--- src/rtl/idu_pipe.sv ---
// Pipelined instruction decode unit: decodes one instruction per cycle into a
// single-entry output register with valid/ready handshake, flush, counter and sticky error.
module idu_pipe #(
  parameter int INSTR_W = 16,
  parameter int OPC_W   = 4,
  parameter int REG_W   = 2,
  parameter int IMM_W   = 8,
  parameter int DATA_W  = 8,
  parameter int NUM_OPS = 12,
  parameter int COUNT_W = 16
) (
  input  logic               clock,
  input  logic               reset_n,
  input  logic [INSTR_W-1:0] instr_i,
  input  logic               in_valid_i,
  output logic               in_ready_o,
  input  logic               flush_i,
  output logic               out_valid_o,
  input  logic               out_ready_i,
  output logic [NUM_OPS-1:0] op_o,
  output logic               illegal_o,
  output logic [DATA_W-1:0]  imm_o,
  output logic [REG_W-1:0]   src_reg_o,
  output logic [REG_W-1:0]   dst_reg_o,
  output logic [COUNT_W-1:0] dec_count_o,
  output logic               err_o
);

  logic [OPC_W-1:0]   opcode;
  logic [REG_W-1:0]   dst_fld;
  logic [REG_W-1:0]   src_fld;
  logic [IMM_W-1:0]   imm_fld;
  logic [NUM_OPS-1:0] dec_op;
  logic               dec_illegal;
  logic               dec_sext;
  logic [DATA_W-1:0]  dec_imm;
  logic               accept;
  logic               xfer;

  assign opcode  = instr_i[INSTR_W-1 -: OPC_W];
  assign dst_fld = instr_i[IMM_W+REG_W +: REG_W];
  assign src_fld = instr_i[IMM_W +: REG_W];
  assign imm_fld = instr_i[IMM_W-1:0];

  assign dec_illegal = 32'(opcode) >= 32'(NUM_OPS);

  // One-hot decode; an illegal opcode matches no bit so op stays all-zero.
  always_comb begin
    dec_op = '0;
    for (int k = 0; k < NUM_OPS; k++) begin
      if (32'(opcode) == 32'(k)) dec_op[k] = 1'b1;
    end
  end

  // Only addi (4) and cmpeqi (7) take a signed immediate.
  assign dec_sext = !dec_illegal && (32'(opcode) == 32'd4 || 32'(opcode) == 32'd7);
  assign dec_imm  = dec_sext ? DATA_W'($signed(imm_fld)) : DATA_W'(imm_fld);

  assign in_ready_o = !flush_i && (!out_valid_o || out_ready_i);
  assign accept     = in_valid_i && in_ready_o;
  assign xfer       = out_valid_o && out_ready_i;

  always_ff @(posedge clock or negedge reset_n) begin
    if (!reset_n) begin
      out_valid_o <= 1'b0;
      op_o        <= '0;
      illegal_o   <= 1'b0;
      imm_o       <= '0;
      src_reg_o   <= '0;
      dst_reg_o   <= '0;
      dec_count_o <= '0;
      err_o       <= 1'b0;
    end else begin
      if (xfer) begin
        dec_count_o <= dec_count_o + 1'b1;
        if (illegal_o) err_o <= 1'b1;
      end
      // Flush wins; accept is already blocked by in_ready_o during a flush.
      if (flush_i) begin
        out_valid_o <= 1'b0;
      end else if (accept) begin
        out_valid_o <= 1'b1;
        op_o        <= dec_op;
        illegal_o   <= dec_illegal;
        imm_o       <= dec_imm;
        src_reg_o   <= src_fld;
        dst_reg_o   <= dst_fld;
      end else if (xfer) begin
        out_valid_o <= 1'b0;
      end
    end
  end

endmodule

--- config.mk ---
export PLATFORM = ihp-sg13g2
export DESIGN_NAME = idu_pipe
export DESIGN_NICKNAME = d
export VERILOG_FILES = /design/src/rtl/idu_pipe.sv
export SDC_FILE = /design/constraint.sdc
export NUM_CORES = 1
export LEC_CHECK = 0
export BUFFER_PORTS_ARGS = -buffer_cell sg13g2_buf_4
export CAP_MARGIN = 10
export CORE_MARGIN = 18
export CORE_UTILIZATION = 51
export CTS_CLUSTER_DIAMETER = 40
export DETAILED_ROUTE_END_ITERATION = 16
export GPL_ROUTABILITY_DRIVEN = 0
export HOLD_SLACK_MARGIN = 0.15
export PLACE_DENSITY_LB_ADDON = 0.05
export SYNTH_ARGS = -nofsm -noshare
export SYNTH_HDL_FRONTEND = slang
export SYNTH_SLANG_ARGS = --single-unit
export TNS_END_PERCENT = 1
--- constraint.sdc ---
create_clock -name clock -period 2.85 [get_ports clock]
set_clock_uncertainty 0.2 [all_clocks]
set_input_delay 0 -clock clock [delete_from_list [all_inputs] [get_ports clock]]
set_output_delay 0 -clock clock [all_outputs]
set_load 0.01 [all_outputs]
# Word-level counts from Yosys, hierarchy flattened
# Cells that the tools add are included.
# classes
n_addsub	1
magnitude_cmp	1
eq_ne	11
n_mux	15
n_bitwise	1
reduce_logical	10
# ops
operator	n
$add 16x1->16 const B	1
$eq 4x3->1 const B	4
$eq 4x4->1 const B	4
$mux 1	15
$eq 4x2->1 const B	2
$eq 4x1->1 const B	1
$ge 4x4->1 const B	1
$logic_not 4->1	1
$reduce_and 2->1	2
$logic_and 1x1->1	3
$reduce_bool 3->1	1
$logic_not 1->1	2
$logic_or 1x1->1	1
$not 1->1	1
# word_totals
reg_bits	43
input_bits	21
output_inout_bits	44
elab_cells	47

# Logic depth before layout (Yosys ltp)
# Gate-level depths: netlist of the first run.
# depth
word_depth	6
ltp_mapped	6
depth_no_buf	4

# Worst setup path after synthesis of the first run
# Ideal clock, no wire load.
# synth_path
path_kind	register to register
startpoint	reg out_valid_o
endpoint	reg dec_count_o[15]
t_arrival_ns	1.031
setup_slack_ns	1.496
stages_incl_launch_ff	5
path_cell_list	dfrbpq_1 -> nand4_1 -> nor4_2 -> nand4_1 -> xnor2_1
# synth_between
elab_chain_cells	1
# synth_rtl
item	line	source
start, declared	18	output logic out_valid_o,
start signal, assigned	65	out_valid_o <= 1'b0;
start signal, assigned	80	out_valid_o <= 1'b0;
start signal, assigned	82	out_valid_o <= 1'b1;
$logic_and 1x1->1	61	assign xfer = out_valid_o && out_ready_i;
end signal, assigned	75	dec_count_o <= dec_count_o + 1'b1;
end, declared	25	output logic [COUNT_W-1:0] dec_count_o,
# Every way passes these cells.
# A chain may end at the register's enable or synchronous reset.

# Worst setup path after layout of the first run
# Same ends and word-level chain as after synthesis.

==> qor.csv, run 1 <==
metric,value,unit
dieHeight,115,um
fillers,106,
ir_drop,1.52,mV
critical_path.startpoint_type,register,
clk_latency,0.23,ns
ioPinCount,65,
crit_top_cell,nand4_1,
die-area,13300,um2
crit_path_top_delay_cell,dlygate4sd3_1,
viasPerCell,6.03,
synthMuxAreaShare,0.0677,
fin_crit,2.04,ns
synthCells,149,
core_area,5950,um2
drtIter0Drc,117,
drive_above_1_share,0.238,
path_max_fanout,6,
port_buffers,64,
syn_area,3220,um2
cts_setup_buffers,0,
critPathKind,reg -> reg,
postRouteAntennaNets,0,
min_path_type,in -> async,
area_delta_synth_final,74.7,%
max_stage_delay,0.40,ns
hpwl,4.82,mm
final_common_cell,dlygate4sd3_1,
fp.dieW,115,um
dr.pass1.iters,4,
synth_comb_area_leader,simple AND/OR/NAND/NOR gates,
setup_violations,0,
r2r_cells,5,
cts_repair_resize_count,0,
cts.sinks,43,
hold_viol,0,
critPathCaptureType,register,
track_usage,0.109,
synth.net_count,170,
fanout_violations,0,
synth_xor_area_frac,0.0722,
power.density,280,nW/um2
synthSimpleGateAreaFrac,0.153,
critPathArrivalTime,1.95,ns
tns,0,ns
num_vias,1875,
cts_tree,built,
cp.required,2.76,ns
final_cell_mix,"78 x dlygate4sd3_1, 73 x buf_4, 43 x dfrbpq_1, 28 x nand2_1, 13 x o21ai_1",
grt_pass1_wl,15.6,mm
cap_violations,0,
drc,0,
synth_compound_gate_area_share,0.0395,
multi_input_area,1070,um2
tap_cells,0,
ys_seq_elements,43,
grt_setup_unrepaired,no,
clk_path_buf_depth,2,
cts_htree_levels,3,
whs,0.177,ns
avgSynthCellArea,21.6,um2
path_cells,nand4_1 > nor4_2 > nand4_1 > xnor2_1 > dlygate4sd3_1,
first_global_vias,1900,
nets,329,
antenna_found_initial,0,
seq_area_frac_synth,0.655,
ys_warn_count,1,
slew_headroom,0.840,
max_clock_freq,0.491,GHz
grt_max_degree,9,
cts_made_buffers,9,
p_leak,96.7,nW
rows,20,
yosysUniqueCellTypes,17,
root_buffer,buf_4,
status,finished clean,
postCtsHoldBufs,78,
tightest_slew,0.402,ns
initial_core_util,0.541,
slew_viol_final,0,
drt-wirelength-per-cell,33.1,um
period_share,0.715,
overflow,0,
path_clk_slew,0.05,ns
n_antenna_cell,0,
ff_latch_area,2110,um2
routed_wl,10.3,mm
synthesized netlist by cell type:
| master | count | area [um2] |
|---|---|---|
| a21oi_1 | 1 | 9.07 |
| buf_1 | 4 | 29.0 |
| dfrbpq_1 | 43 | 2110 |
| inv_1 | 2 | 10.9 |
| mux2_1 | 12 | 218 |
| nand2_1 | 28 | 203 |
| nand2b_1 | 2 | 18.1 |
| nand3_1 | 9 | 81.6 |
| nand3b_1 | 1 | 12.7 |
| nand4_1 | 6 | 65.3 |
| nor2_1 | 5 | 36.3 |
| nor2b_1 | 5 | 45.4 |
| nor3_1 | 1 | 9.07 |
| nor4_2 | 1 | 21.8 |
| o21ai_1 | 13 | 118 |
| xnor2_1 | 11 | 160 |
| xor2_1 | 5 | 72.6 |
stage by stage:
stage	instances	instance area (um2)	setup WS (ns)	util	total power, mW
floorplan	149	3220	1.50	-	1.02
global placement	219	4190	1.45	0.704	1.15
detailed placement	219	4190	1.39	0.704	1.16
CTS	311	5620	1.02	0.945	1.53
global route	311	5620	0.727	0.945	1.62
finish	311	5620	0.812	0.945	1.57
area by class of cell:
| type | instances | area share |
|---|---|---|
| timing repair buffer | 152 | 0.405 |
| sequential | 43 | 0.375 |
| multi-input combinational | 100 | 0.190 |
| clock inverter | 5 | 0.00484 |
| clock buffer | 9 | 0.0232 |
| inverter | 2 | 0.00194 |
flip-flops by register name, indices dropped and copies added, names as in the netlist:
register     cells
src_reg_o        2
dst_reg_o        2
out_valid_o      1
dec_count_o     16
illegal_o        1
imm_o            8
op_o            12
err_o            1
worst max-delay path: cells and delay by family, from the launching register on:
kind	cells	cell delay, ns
AND/OR/NAND/NOR	3	0.93
buffers and inverters	1	0.40
flip-flops	1	0.24
XOR/XNOR	1	0.13
layer usage:
layer / track usage / wire length, um
Metal2: 0.319 / 5960
Metal3: 0.135 / 3680
Metal4: 0.00980 / 667
Metal5: 0 / 0
cell families after synthesis:
logic type,Yosys count
and+or+nand+nor,58
DFF,43
xor gates and xnor gates,16
AOI/OAI and AO/OA,14
muxes,12
buffers and inverters,6
where the power goes:
part           switching [mW]  internal (mW)
Combinational           0.113          0.224
Sequential             0.0454          0.910
Clock                   0.160          0.122
Total                   0.318           1.26
path summary, 6_finish.rpt:
kind	slack, ns	start	endpoint
worst max register to register	0.81	out_valid_o	dec_count_o[15]
worst min register to register	0.18	dec_count_o[6]	dec_count_o[6]
max in group asynchronous	1.67	reset_n	dec_count_o[5]
worst max-delay path	0.81	out_valid_o	dec_count_o[15]
worst min-delay path	0.18	reset_n	op_o[8]
min in group clock	0.18	dec_count_o[6]	dec_count_o[6]
Power figures use the tool's default switching activity.
==> inputs of run 2 (changes only) <==
--- a/config.mk
+++ b/config.mk
@@ -8,7 +8,7 @@
 export BUFFER_PORTS_ARGS = -buffer_cell sg13g2_buf_4
 export CAP_MARGIN = 10
 export CORE_MARGIN = 18
-export CORE_UTILIZATION = 51
+export CORE_UTILIZATION = 45
 export CTS_CLUSTER_DIAMETER = 40
 export DETAILED_ROUTE_END_ITERATION = 16
 export GPL_ROUTABILITY_DRIVEN = 0
==> constraint.sdc (replaced) <==
create_clock -name clock -period 1.7 [get_ports clock]
set_clock_uncertainty 0.2 [all_clocks]
set_input_delay 0 -clock clock [delete_from_list [all_inputs] [get_ports clock]]
set_output_delay 0 -clock clock [all_outputs]
set_load 0.01 [all_outputs]
==> run 2 against run 1 <==
Non-clock buffer count up 6. Register-to-register slack worse by 0.71 ns. Cell area up 1.1%. Die area up 9.1%. Via count down 8.2%. First-iteration DRC count up 7.7%. Sequential power up 66%. Hold slack worse by 0.023 ns. Highest routed layer is now Metal5.
==> qor.csv, run 2 (synthesized netlist as in run 1, its figures left out) <==
metric,value,unit,change
dr.pass1.iters,4,,unchanged
min_path_type,reg -> reg,,was in -> async
status,finished clean,,unchanged
top_regs,"dec_count_o x16, op_o x12, imm_o x8",,unchanged
nets,335,,was 329
viasPerCell,5.43,,was 6.03
worstReg2RegEnd,dec_count_o[14],,was dec_count_o[15]
tightest_slew,0.242,ns,was 0.402 ns
num_vias,1722,,"was 1,875"
fillers,249,,was 106
cp-endpoint,dec_count_o[14],,was dec_count_o[15]
port_buffers,64,,unchanged
postRouteAntennaNets,0,,unchanged
final_cell_mix,"79 x dlygate4sd3_1, 74 x buf_4, 43 x dfrbpq_1, 28 x nand2_1, 13 x o21ai_1",,"was 78 x dlygate4sd3_1, 73 x buf_4, 43 x dfrbpq_1, 28 x nand2_1, 13 x o21ai_1"
tap_cells,0,,unchanged
antenna_found_initial,0,,unchanged
startpoint,out_ready_i,,was out_valid_o
drtIter0Drc,126,,was 117
p_leak,146,nW,was 96.7 nW
reg2reg_from,dec_count_o[5],,was out_valid_o
setup_violations,0,,unchanged
r2r_cells,5,,unchanged
critPathArrivalTime,1.52,ns,was 1.95 ns
hpwl,4.91,mm,was 4.82 mm
finalPower,2.59,mW,was 1.57 mW
critPathKind,in -> reg,,was reg -> reg
ioPinCount,65,,unchanged
top_register,dec_count_o,,unchanged
slew_headroom,0.903,,was 0.840
tns,0,ns,unchanged
drt-wirelength-per-cell,25.1,um,was 33.1 um
first_global_vias,1803,,"was 1,900"
grt_setup_unrepaired,yes,,was no
drive_above_1_share,0.243,,was 0.238
fanout_violations,0,,unchanged
dp.cells,222,,was 219
n_antenna_cell,0,,unchanged
whs,0.154,ns,was 0.177 ns
critical_path.startpoint_type,input port,,was register
cp.required,1.61,ns,was 2.76 ns
slew_viol_final,0,,unchanged
cap_violations,0,,unchanged
preCtsSetupSlack,0.344,ns,was 1.39 ns
path_clk_slew,0.04,ns,was 0.05 ns
clk_latency,0.23,ns,about the same
largest_register_ffs,16,,unchanged
core_area,6990,um2,was 5950 um2
dieHeight,121,um,was 115 um
fin_util,0.814,,was 0.945
r2r_setup_slack,0.10,ns,was 0.81 ns
rows,22,,was 20
dpl_cell_area,4210,um2,was 4190 um2
cts.sinks,43,,unchanged
final_common_cell,dlygate4sd3_1,,unchanged
path_max_fanout,5,,was 6
fin_area,5680,um2,was 5620 um2
setup_ws,0.0870,ns,was 0.812 ns
whs_path_depth,1,,
grt_max_degree,9,,unchanged
cts_made_buffers,9,,unchanged
cts_htree_levels,3,,unchanged
final_cells,317,,was 311
overflow,0,,unchanged
fin_crit,1.61,ns,
die-area,14500,um2,"was 13,300 um2"
initial_core_util,0.461,,was 0.541
period_share,0.949,,
drc,0,,unchanged
clk_path_buf_depth,2,,unchanged
track_usage,0.0808,,was 0.109
critPathCaptureType,register,,unchanged
area_delta_synth_final,76.7,%,was 74.7%
routed_wl,7.97,mm,was 10.3 mm
ir_drop,3.00,mV,was 1.52 mV
grt_pass1_wl,12.6,mm,was 15.6 mm
cts_tree,built,,unchanged
root_buffer,buf_4,,unchanged
power.density,455,nW/um2,was 280 nW/um2
max_clock_freq,0.620,GHz,
hold_viol,0,,unchanged
fp.dieW,121,um,was 115 um
[run 2: changes by cell type in the layout (fill, tap and decap cells not counted), sizes merged]
cell	before	now
buf	83	88
dlygate4sd3	78	79
[run 2: worst min-delay path by stage]
| stage | from | end | slack [ns] |
|---|---|---|---|
| floorplan | flush_i | in_ready_o | -0.16 |
| global placement | flush_i | out_valid_o | -0.07 |
| detailed placement | flush_i | out_valid_o | -0.06 |
| CTS | dec_count_o[13] | dec_count_o[15] | 0.15 |
| global route | dec_count_o[5] | dec_count_o[5] | 0.18 |
| finish | dec_count_o[6] | dec_count_o[6] | 0.15 |
[run 2: final cells by class]
class | count | area (um2) | share of cell area
multi-input cells | 100 | 1070 | 0.188
repair buffers | 158 | 2340 | 0.411
clock inverters | 5 | 27.2 | 0.00479
inverters | 2 | 10.9 | 0.00192
clock buffers | 9 | 131 | 0.0230
flip-flops and latches | 43 | 2110 | 0.371
[run 2: critical path, stage by stage]
cell	delay, ns
dlygate4sd3_1	0.37
buf_4	0.11
nand4_1	0.20
nor4_2	0.23
nand3_1	0.15
xnor2_1	0.11
dlygate4sd3_1	0.37
[run 2: repair_timing]
action	CTS	global route
hold buffers	79	0
endpoints found under the setup margin	0	6
resized for setup	0	4
endpoints found under the hold margin	65	0
setup buffers	0	2
[run 2: report_power, final]
part | total [mW] | switching (mW) | internal, mW
combinational | 0.560 | 0.167 | 0.393
clock | 0.436 | 0.233 | 0.203
sequential | 1.59 | 0.0627 | 1.53
total | 2.59 | 0.462 | 2.12
[run 2: routing by layer]
layer | GRT usage | wire (um) | vias to the layer above
Metal4 | 0 | 167 | 2
Metal5 | 0 | 8 | -
Metal3 | 0.103 | 2820 | 39
Metal2 | 0.238 | 4970 | 806
Metal1 | - | - | 875
==> inputs of run 3 (changes only) <==
--- a/config.mk
+++ b/config.mk
@@ -7,7 +7,7 @@
 export LEC_CHECK = 0
 export BUFFER_PORTS_ARGS = -buffer_cell sg13g2_buf_4
 export CAP_MARGIN = 10
-export CORE_MARGIN = 18
+export CORE_MARGIN = 20
 export CORE_UTILIZATION = 45
 export CTS_CLUSTER_DIAMETER = 40
 export DETAILED_ROUTE_END_ITERATION = 16
==> run 3 against run 2 <==
Clock-buffer cell count stayed put. Via count is 1.9% higher. Sequential share of layout area is 0.71 points lower. Utilization is 5.5 points higher. Register-to-register slack worse by 0.02 ns. Critical path type is now reg -> reg. Global-route usage is 0.061 points lower. Critical endpoint is now dec_count_o[15]. Highest routed layer is now Metal4. Fmax is 0.50% lower. Routed wire length is 10% higher. Largest power group unchanged. Die area is 6.7% higher. Sequential cell count stayed put. Hold slack worse by 0.0072 ns.
==> qor.csv, run 3 (synthesized netlist as in run 1, its figures left out) <==
metric,value,unit,change
status,finished clean,,unchanged
cts_htree_levels,3,,unchanged
largest_register_ffs,16,,unchanged
critPathKind,reg -> reg,,was in -> reg
root_buffer,buf_4,,unchanged
grt_setup_unrepaired,no,,was yes
drtIter0Drc,71,,was 126
fanout_violations,0,,unchanged
startpoint,dec_count_o[6],,was out_ready_i
first_global_vias,1838,,"was 1,803"
area_delta_synth_final,80.1,%,was 76.7%
fin_crit,1.62,ns,was 1.61 ns
fp.dieW,125,um,was 121 um
drive_above_1_share,0.234,,was 0.243
viasPerCell,5.40,,was 5.43
n_antenna_cell,0,,unchanged
hold_viol,0,,unchanged
setup_violations,0,,unchanged
overflow,0,,unchanged
cts_tree,built,,unchanged
num_vias,1754,,"was 1,722"
r2r_setup_slack,0.08,ns,was 0.10 ns
final_common_cell,dlygate4sd3_1,,unchanged
grt_max_degree,9,,unchanged
path_clk_slew,0.04,ns,about the same
top_register,dec_count_o,,unchanged
port_buffers,64,,unchanged
slew_viol_final,0,,unchanged
ir_drop,2.10,mV,was 3.00 mV
dr.pass1.iters,4,,unchanged
max_clock_freq,0.617,GHz,was 0.620 GHz
ioPinCount,65,,unchanged
final_cell_mix,"85 x dlygate4sd3_1, 74 x buf_4, 43 x dfrbpq_1, 28 x nand2_1, 15 x buf_1",,"was 79 x dlygate4sd3_1, 74 x buf_4, 43 x dfrbpq_1, 28 x nand2_1, 13 x o21ai_1"
whs,0.146,ns,was 0.154 ns
drc,0,,unchanged
power.density,449,nW/um2,was 455 nW/um2
initial_core_util,0.482,,was 0.461
critical_path.startpoint_type,register,,was input port
worstHoldStart,dec_count_o[12],,was dec_count_o[6]
tns,0,ns,unchanged
critPathCaptureType,register,,unchanged
nets,343,,was 335
cap_violations,0,,unchanged
postRouteAntennaNets,0,,unchanged
critPathArrivalTime,1.54,ns,was 1.52 ns
cts.sinks,43,,unchanged
slew_headroom,0.882,,was 0.903
drt-wirelength-per-cell,27.1,um,was 25.1 um
whs_path_depth,2,,was 1
clk_path_buf_depth,2,,unchanged
antenna_found_initial,0,,unchanged
p_leak,125,nW,was 146 nW
cts_made_buffers,9,,unchanged
r2r_cells,5,,unchanged
dieHeight,125,um,was 121 um
rows,21,,was 22
cp.required,1.62,ns,was 1.61 ns
tap_cells,0,,unchanged
top_regs,"dec_count_o x16, op_o x12, imm_o x8",,unchanged
hpwl,5.09,mm,was 4.91 mm
routed_wl,8.79,mm,was 7.97 mm
core_area,6670,um2,was 6990 um2
clk_latency,0.23,ns,about the same
path_max_fanout,6,,was 5
period_share,0.954,,was 0.949
reg2reg_from,dec_count_o[6],,was dec_count_o[5]
min_path_type,reg -> reg,,unchanged
track_usage,0.0802,,was 0.0808
tightest_slew,0.296,ns,was 0.242 ns
dpl_cell_area,4230,um2,was 4210 um2
die-area,15500,um2,"was 14,500 um2"
fin_area,5800,um2,was 5680 um2
grt_pass1_wl,13.5,mm,was 12.6 mm
## run 3: report_power, final
group | internal [mW] | total, mW | switching (mW)
clock network | 0.203 | 0.437 | 0.234
registers | 1.53 | 1.60 | 0.0685
logic | 0.391 | 0.568 | 0.176
total | 2.12 | 2.60 | 0.479
## run 3: through the flow
stage | total power, mW | cells | setup slack (ns) | utilization
after CTS | 2.58 | 322 | 0.0571 | 0.863
after detailed placement | 1.95 | 224 | 0.342 | 0.634
after global placement | 1.94 | 224 | 0.395 | 0.634
after global routing | 2.69 | 325 | 0.00825 | 0.869
final | 2.60 | 325 | 0.0790 | 0.869
after floorplan | 1.71 | 149 | 0.346 | -
## run 3: area by class of cell
type,count,area (um2)
Fill cell,200,873
Clock buffer,9,131
Timing Repair Buffer,166,2450
Clock inverter,5,27.2
Inverter,2,10.9
Sequential cell,43,2110
Multi-Input combinational cell,100,1070
## run 3: metal layers
layer / GRT usage / routed length, um / vias to the layer above
Metal1: - / - / 888
Metal2: 0.232 / 5350 / 822
Metal3: 0.105 / 3260 / 44
Metal4: 0 / 182 / 0
Metal5: 0 / 0 / -
## run 3: worst paths after layout
kind,endpoint
worst max-delay path,dec_count_o[15]
worst min-delay path,dec_count_o[13]
worst max register to register,dec_count_o[15]
worst min register to register,dec_count_o[13]
max in group asynchronous,dec_count_o[4]
min in group asynchronous,illegal_o
## run 3: what timing repair did
action / CTS / global route
setup buffers: 0 / 2
hold endpoints to repair: 66 / 1
hold buffers: 84 / 1
resized for setup: 0 / 2
setup endpoints to repair: 0 / 5
## run 3: critical path, cell delays in order (launching register included)
cell	delay, ns
dfrbpq_1	0.26
nand4_1	0.19
nor4_2	0.19
nand4_1	0.17
xnor2_1	0.12
dlygate4sd3_1	0.37
